===== config.mk =====
export PLATFORM = asap7
export DESIGN_NAME = job_loader
export DESIGN_NICKNAME = d
export VERILOG_FILES = /design/src/rtl/job_loader.sv
export SDC_FILE = /design/constraint.sdc
export NUM_CORES = 2
export LEC_CHECK = 0
export BUFFER_PORTS_ARGS = -buffer_cell BUFx2_ASAP7_75t_R
export CORE_ASPECT_RATIO = 1.25
export CORE_MARGIN = 1.5
export CORE_UTILIZATION = 52
export CORNER = WC
export CTS_BUF_LIST = BUFx8_ASAP7_75t_R
export CTS_CLUSTER_DIAMETER = 8
export DETAILED_ROUTE_END_ITERATION = 7
export GPL_TIMING_DRIVEN = 0
export HOLD_SLACK_MARGIN = 5.0
export PLACE_DENSITY = 0.79
export REMOVE_ABC_BUFFERS = 1
export SYNTH_ARGS = -nofsm -noshare
export SYNTH_HDL_FRONTEND = slang
export SYNTH_SLANG_ARGS = --single-unit

===== constraint.sdc =====
# times in ps, capacitances in fF
create_clock -name i_clk -period 730 [get_ports i_clk]
set_input_delay 146 -clock i_clk [delete_from_list [all_inputs] [get_ports i_clk]]
set_output_delay 146 -clock i_clk [all_outputs]
set_load 2 [all_outputs]

===== src/rtl/job_loader.sv =====
// Job loader: parses framed job bytes, validates the XOR checksum, commits the job
// to registered outputs shared by all mining cores and drives the core enable.
module job_loader #(
  parameter int unsigned TIMEOUT_CYCLES = 1000000,
  parameter int unsigned RESTART_CYCLES = 2
) (
  input  logic             i_clk,
  input  logic             i_reset,
  input  logic [7:0]       i_rx_data,
  input  logic             i_rx_valid,
  output logic             o_rx_ready,
  output logic [7:0]       o_d1,
  output logic [7:0]       o_d2,
  output logic [3:0][7:0]  o_op,
  output logic [7:0]       o_flags,
  output logic [3:0][7:0]  o_expire,
  output logic [31:0][7:0] o_myaddr,
  output logic [31:0][7:0] o_rdata,
  output logic [15:0][7:0] o_pseed,
  output logic [31:0][7:0] o_target,
  output logic             o_enable,
  output logic [7:0]       o_job_id,
  output logic [7:0]       o_err_cnt
);

  localparam int unsigned PayloadLen = 123;
  localparam int unsigned TmoW       = $clog2(TIMEOUT_CYCLES + 1);
  localparam int unsigned RstW       = (RESTART_CYCLES > 1) ? $clog2(RESTART_CYCLES) : 1;

  typedef enum logic [2:0] {StHunt, StCmd, StPayload, StCsum, StCommit, StRestart} state_e;

  state_e          state_q, state_d;
  logic [6:0]      idx_q, idx_d;
  logic [7:0]      xor_q, xor_d;
  logic            load_q, load_d;
  logic [TmoW-1:0] tmo_q, tmo_d;
  logic [RstW-1:0] rst_q, rst_d;
  logic            en_q, en_d;
  logic [7:0]      id_q, id_d;
  logic [7:0]      err_q, err_d;
  logic            err_inc, shadow_we, commit, xfer, active;

  logic [7:0] shadow_q [PayloadLen];
  logic [7:0] job_q    [PayloadLen];

  // Ready only while parsing; forced low during the reset cycle itself.
  always_comb begin
    active     = (state_q == StCmd) || (state_q == StPayload) || (state_q == StCsum);
    o_rx_ready = !i_reset && (active || state_q == StHunt);
    xfer       = i_rx_valid && o_rx_ready;
  end

  // Next-state logic for the frame parser, restart window and counters.
  always_comb begin
    state_d   = state_q;
    idx_d     = idx_q;
    xor_d     = xor_q;
    load_d    = load_q;
    tmo_d     = '0;
    rst_d     = rst_q;
    en_d      = en_q;
    id_d      = id_q;
    err_inc   = 1'b0;
    shadow_we = 1'b0;
    commit    = 1'b0;
    unique case (state_q)
      StHunt: if (xfer && i_rx_data == 8'hA5) state_d = StCmd;
      StCmd: begin
        if (xfer) begin
          if (i_rx_data == 8'h01) begin
            load_d  = 1'b1;
            xor_d   = 8'h01;
            idx_d   = '0;
            state_d = StPayload;
          end else if (i_rx_data == 8'h02) begin
            load_d  = 1'b0;
            xor_d   = 8'h02;
            state_d = StCsum;
          end else begin
            err_inc = 1'b1;
            state_d = StHunt;
          end
        end
      end
      StPayload: begin
        // 0xA5 is plain data here; no resync inside a payload.
        if (xfer) begin
          shadow_we = 1'b1;
          xor_d     = xor_q ^ i_rx_data;
          idx_d     = idx_q + 7'd1;
          if (idx_q == 7'(PayloadLen - 1)) state_d = StCsum;
        end
      end
      StCsum: begin
        if (xfer) begin
          if (i_rx_data == xor_q) begin
            if (load_q) begin
              state_d = StCommit;
            end else begin
              en_d    = 1'b0;
              state_d = StHunt;
            end
          end else begin
            err_inc = 1'b1;
            state_d = StHunt;
          end
        end
      end
      StCommit: begin
        commit  = 1'b1;
        en_d    = 1'b0;
        id_d    = id_q + 8'd1;
        rst_d   = RstW'(RESTART_CYCLES - 1);
        state_d = StRestart;
      end
      StRestart: begin
        // Commit edge counts as the first cycle of the low-enable window.
        if (rst_q == '0) begin
          en_d    = 1'b1;
          state_d = StHunt;
        end else begin
          rst_d = rst_q - RstW'(1);
        end
      end
      default: state_d = StHunt;
    endcase
    // Inter-byte timeout; a transfer in the expiring cycle takes priority.
    if (active && !xfer) begin
      if (tmo_q == TmoW'(TIMEOUT_CYCLES - 1)) begin
        err_inc = 1'b1;
        state_d = StHunt;
      end else begin
        tmo_d = tmo_q + TmoW'(1);
      end
    end
    err_d = (err_inc && err_q != 8'hFF) ? err_q + 8'd1 : err_q;
  end

  // Control and status registers.
  always_ff @(posedge i_clk) begin
    if (i_reset) begin
      state_q <= StHunt;
      idx_q   <= '0;
      xor_q   <= '0;
      load_q  <= 1'b0;
      tmo_q   <= '0;
      rst_q   <= '0;
      en_q    <= 1'b0;
      id_q    <= '0;
      err_q   <= '0;
    end else begin
      state_q <= state_d;
      idx_q   <= idx_d;
      xor_q   <= xor_d;
      load_q  <= load_d;
      tmo_q   <= tmo_d;
      rst_q   <= rst_d;
      en_q    <= en_d;
      id_q    <= id_d;
      err_q   <= err_d;
    end
  end

  // Shadow capture of payload bytes; live job copy updated only on commit.
  always_ff @(posedge i_clk) begin
    if (i_reset) begin
      for (int i = 0; i < PayloadLen; i++) begin
        shadow_q[i] <= '0;
        job_q[i]    <= '0;
      end
    end else begin
      if (shadow_we) shadow_q[idx_q] <= i_rx_data;
      if (commit) begin
        for (int i = 0; i < PayloadLen; i++) job_q[i] <= shadow_q[i];
      end
    end
  end

  // Map the committed payload image onto the job field outputs.
  always_comb begin
    o_d1    = job_q[0];
    o_d2    = job_q[1];
    o_flags = job_q[6];
    for (int i = 0; i < 4; i++) begin
      o_op[i]     = job_q[2 + i];
      o_expire[i] = job_q[7 + i];
    end
    for (int i = 0; i < 32; i++) begin
      o_myaddr[i] = job_q[11 + i];
      o_rdata[i]  = job_q[43 + i];
      o_target[i] = job_q[91 + i];
    end
    for (int i = 0; i < 16; i++) o_pseed[i] = job_q[75 + i];
    o_enable  = en_q;
    o_job_id  = id_q;
    o_err_cnt = err_q;
  end

endmodule


==> run_results.csv <==
group,metric,value,unit
setup_path,largest_fanout_on_the_critical_path,27,
setup_path,path_cells,"BUFx6f -> NAND2x2 -> OR3x4 -> BUFx16f -> BUFx16f -> BUFx16f -> BUFx16f -> BUFx16f -> BUFx16f -> BUFx16f -> BUFx16f -> OAI22x1",
setup_path,flop_to_flop_setup_slack,-2,ps
clock_tree,cts-hold-fix-buffers,0,
setup_path,critical_path.endpoint_type,"flip-flop",
yosys,avgSynthCellArea,0.153,µm²
clock_tree,insertion_delay,171,ps
route,average_wire_length_per_cell_after_detail_routing,3.05,µm
yosys,synth_seq_cells,2025,
status,status,"finished, violations left",
clock_tree,clkSinkCount,2025,
min_path,whs_endpoint,"shadow_q[8][6]",
setup_path,path_common_cell,"BUFx16f_ASAP7_75t_R",
final_layout,mostFrequentLayoutCells,"DFFHQNx1_ASAP7_75t_R (2022), INVx1_ASAP7_75t_R (1116), BUFx2_ASAP7_75t_R (1016), OAI21x1_ASAP7_75t_R (1009), OA21x2_ASAP7_75t_R (987)",
sta,fin_crit_sh,1.00,
setup_path,cp_slowest_cell,"DFFHQNx2_ASAP7_75t_R",
yosys,ys_types,29,
final_layout,nets,7859,
sta,rsz0062_at_grt,"yes",
global_route,via_count_of_the_first_global_routing_pass,62200,
setup_path,path_buf_inv,9,
route,routed-via-count,69900,
setup_path,crit-reg2reg-launch,"state_q[1]",
setup_path,setup.worst_path.class,"reg -> reg",
yosys,post_synth_instance_area,0.00108,mm²
sta,slew-limit-headroom,0.0778,
setup_path,timing.reg2reg.worst_path_depth,12,
yosys,post_synth_main_area_contributors,"DFFHQNx1_ASAP7_75t_R (54%), OAI22x1_ASAP7_75t_R (13%), OAI21x1_ASAP7_75t_R (11%)",
sta,worst_slew_pin_slew,295,ps
min_path,hold-path-cell-count,2,
floorplan,floorplan.core_area,0.00207,mm²
route,post_drt_via_cell_ratio,8.23,
final_layout,stdcell_count,8491,
sta,min_cycle_time_layout,732,ps
final_layout,layout.cells.most_common,"DFFHQNx1_ASAP7_75t_R",
floorplan,placement_rows,188,
final_layout,antenna_cells,0,
clock_tree,clock_tree_from_tritoncts,"built",
yosys,mapped_cells,7073,
placed_design,numPlacedInstances,8090,
final_layout,nFillCells,8789,
sta,final_max_slew_viol_count,0,
status,violated_checks,"setup timing",
pwr,total_leakage_power,18700,nW
final_layout,ff_latch_area,591,µm²
yosys,yosys_warnings,2,
placed_design,place_hpwl,18.5,mm
yosys,yosysSeqAreaShare,0.545,
pwr,power.density,3800,mW/mm²
sta,setup_ws_post_layout,-1.87,ps
final_layout,drive_gt1_frac,0.332,
setup_path,arrival,860,ps
clock_tree,cts_max_level,4,
global_route,grt_start_max_net_pins,82,
floorplan,start_util,0.524,
floorplan,die_h,54.0,µm
global_route,grt_use_total,0.127,
placed_design,port_buffers,1012,
setup_path,worst_ep_required_time,859,ps
route,first_pass_iters,5,
placed_design,place_congestion,0.583,
yosys,synth_top_cell_by_area,"DFFHQNx1_ASAP7_75t_R",
sta,fin_worst_skew,16.8,ps
setup_path,startpoint_type,"flip-flop",
floorplan,die_w,43.8,µm
clock_tree,inserted_clock_buffers,221,
clock_tree,clk_pin_slew_worst_paths,24,ps
min_path,startpoint_of_the_worst_hold_path,"i_rx_data[6]",
clock_tree,cts_root_buffer,"BUFx8_ASAP7_75t_R",
setup_path,r2r_end,"job_q[0][762]",
route,drt-initial-drc-count,1518,
job,timing.max_cap.violations,0,
setup_path,timing.critical_path.max_delay_family,"buffers and inverters",
route,route.final.wire_length,25.9,mm
floorplan,total_die_area,0.00237,mm²
sta,maxClockFrequency,1370,MHz
global_route,global_route_wire_length_before_repair,37.9,mm
global_route,globalRoute.totalOverflow,0,
route,antenna_left,0,
floorplan,top_level_ports,1013,
yosys,synth_top_area_frac,0.545,
final_layout,multiInputGateArea,397,µm²
pwr,irDropWorstVdd,1.74,mV
sta,setup_viol,6,
clock_tree,ctsLongestPathBuffers,3,
setup_path,timing.critical_path.slowest_cell_delay,98,ps
min_path,timing.hold.worst.class,"in -> reg",
pwr,total_power,4.68,mW
final_layout,flow.area_growth_from_synthesis,13.7,%
sta,hold_violations,0,
route,drc,0,
==> how the worst max path moves through the flow <==
stage,end,cells past startpoint,from,slack [ps]
2_1_floorplan,o_job_id[0],6,state_q[2],-8839
3_3_place_gp,o_job_id[0],4,i_reset,-15623
3_5_place_dp,job_q[0][887],18,i_reset,-345
4_1_cts,job_q[0][804],11,state_q[1],3
5_1_grt,job_q[0][762],12,state_q[1],-5
6_report,job_q[0][762],12,state_q[1],-2
==> synth_stat cells <==
cell	count
DFFHQNx1_ASAP7_75t_R	2025
INVx1_ASAP7_75t_R	1031
OAI21x1_ASAP7_75t_R	1009
OA21x2_ASAP7_75t_R	987
OAI22x1_ASAP7_75t_R	985
BUFx2_ASAP7_75t_R	578
NAND2x1_ASAP7_75t_R	96
OR2x2_ASAP7_75t_R	72
BUFx4_ASAP7_75t_R	44
BUFx3_ASAP7_75t_R	42
AND3x1_ASAP7_75t_R	41
AND2x2_ASAP7_75t_R	36
OR3x1_ASAP7_75t_R	26
NOR2x1_ASAP7_75t_R	12
OR4x1_ASAP7_75t_R	11
XOR2x2_ASAP7_75t_R	11
XNOR2x2_ASAP7_75t_R	10
AND4x1_ASAP7_75t_R	9
AO21x1_ASAP7_75t_R	9
AO32x1_ASAP7_75t_R	9
OA211x2_ASAP7_75t_R	7
OR5x1_ASAP7_75t_R	7
AOI21x1_ASAP7_75t_R	4
NAND3x1_ASAP7_75t_R	4
AND5x1_ASAP7_75t_R	2
BUFx4f_ASAP7_75t_R	2
BUFx5_ASAP7_75t_R	2
AO221x1_ASAP7_75t_R	1
INVx2_ASAP7_75t_R	1
==> where the power goes <==
group	switching, mW	internal [mW]	total [mW]
clock	0.897	1.02	1.92
combinational	0.107	0.0474	0.167
sequential	0.00000742	2.59	2.59
total	1.00	3.66	4.68
==> metal layers <==
metal | part of all wire | up-vias | track usage | wire, µm
M1 | - | 25400 | - | -
M5 | 0.032 | 22 | 0.0261 | 822
M4 | 0.15 | 845 | 0.0539 | 3910
M3 | 0.48 | 4845 | 0.252 | 12300
M7 | 0.0011 | - | 0.00102 | 28
M6 | 0.00050 | 8 | 0 | 13
M2 | 0.34 | 38800 | 0.287 | 8780
==> worst reg2reg max path: stages (launching register included) <==
cell and delay (ps):
DFFHQNx2_ASAP7_75t_R 98, BUFx6f_ASAP7_75t_R 43, NAND2x2_ASAP7_75t_R 18, OR3x4_ASAP7_75t_R 83, BUFx16f_ASAP7_75t_R 46, BUFx16f_ASAP7_75t_R 52, BUFx16f_ASAP7_75t_R 53, BUFx16f_ASAP7_75t_R 54
BUFx16f_ASAP7_75t_R 50, BUFx16f_ASAP7_75t_R 53, BUFx16f_ASAP7_75t_R 52, BUFx16f_ASAP7_75t_R 54, OAI22x1_ASAP7_75t_R 34
==> cells by family (layout without fill, tap and decap cells) <==
group | after synthesis | after routing | share of synthesized area
AOI/OAI and AO/OA | 3011 | 3011 | 0.337
DFF | 2025 | 2025 | 0.545
and+or+nand+nor | 316 | 316 | 0.0263
xor gates and xnor gates | 21 | 21 | 0.00311
buffers and inverters | 1700 | 2647 | 0.0885
==> sequential cells by signal, summed over array words and instances, names as in the netlist <==
| name | count |
|---|---|
| shadow_q | 984 |
| o_err_cnt | 8 |
| tmo_q | 20 |
| job_q | 984 |
| xor_q | 8 |
| o_enable | 1 |
| state_q | 3 |
| load_q | 1 |
| rst_q | 1 |
| idx_q | 7 |
| o_job_id | 8 |
==> what timing repair did <==
action / CTS / global route
pin swaps: 1 / 1
gates cloned: 1 / 3
resized for setup: 9 / 5
setup buffers: 7 / 8
endpoints found under the setup margin: 609 / 160
==> area by class of cell <==
cell class,count,share of cell area
inverters,1032,0.0367
clock buffers,273,0.0388
well taps,471,0.0111
multi-input cells,3348,0.323
clock inverters,122,0.00688
flip-flops and latches,2025,0.479
repair buffers,1220,0.105
==> metrics by stage <==
stage	instance area (µm²)	setup TNS, ps	util	hold WS (ps)	setup WS, ps
6_report	1230	-5.36	0.595	55.0	-1.87
5_1_grt	1230	-9.89	0.595	32.3	-4.76
4_1_cts	1230	0	0.595	32.9	3.30
3_5_place_dp	1180	-234287	0.568	76.5	-345
3_3_place_gp	1120	-	0.541	77.2	-15623
2_1_floorplan	1030	-7811610	-	75.4	-8839
Power figures use the tool's default switching activity.
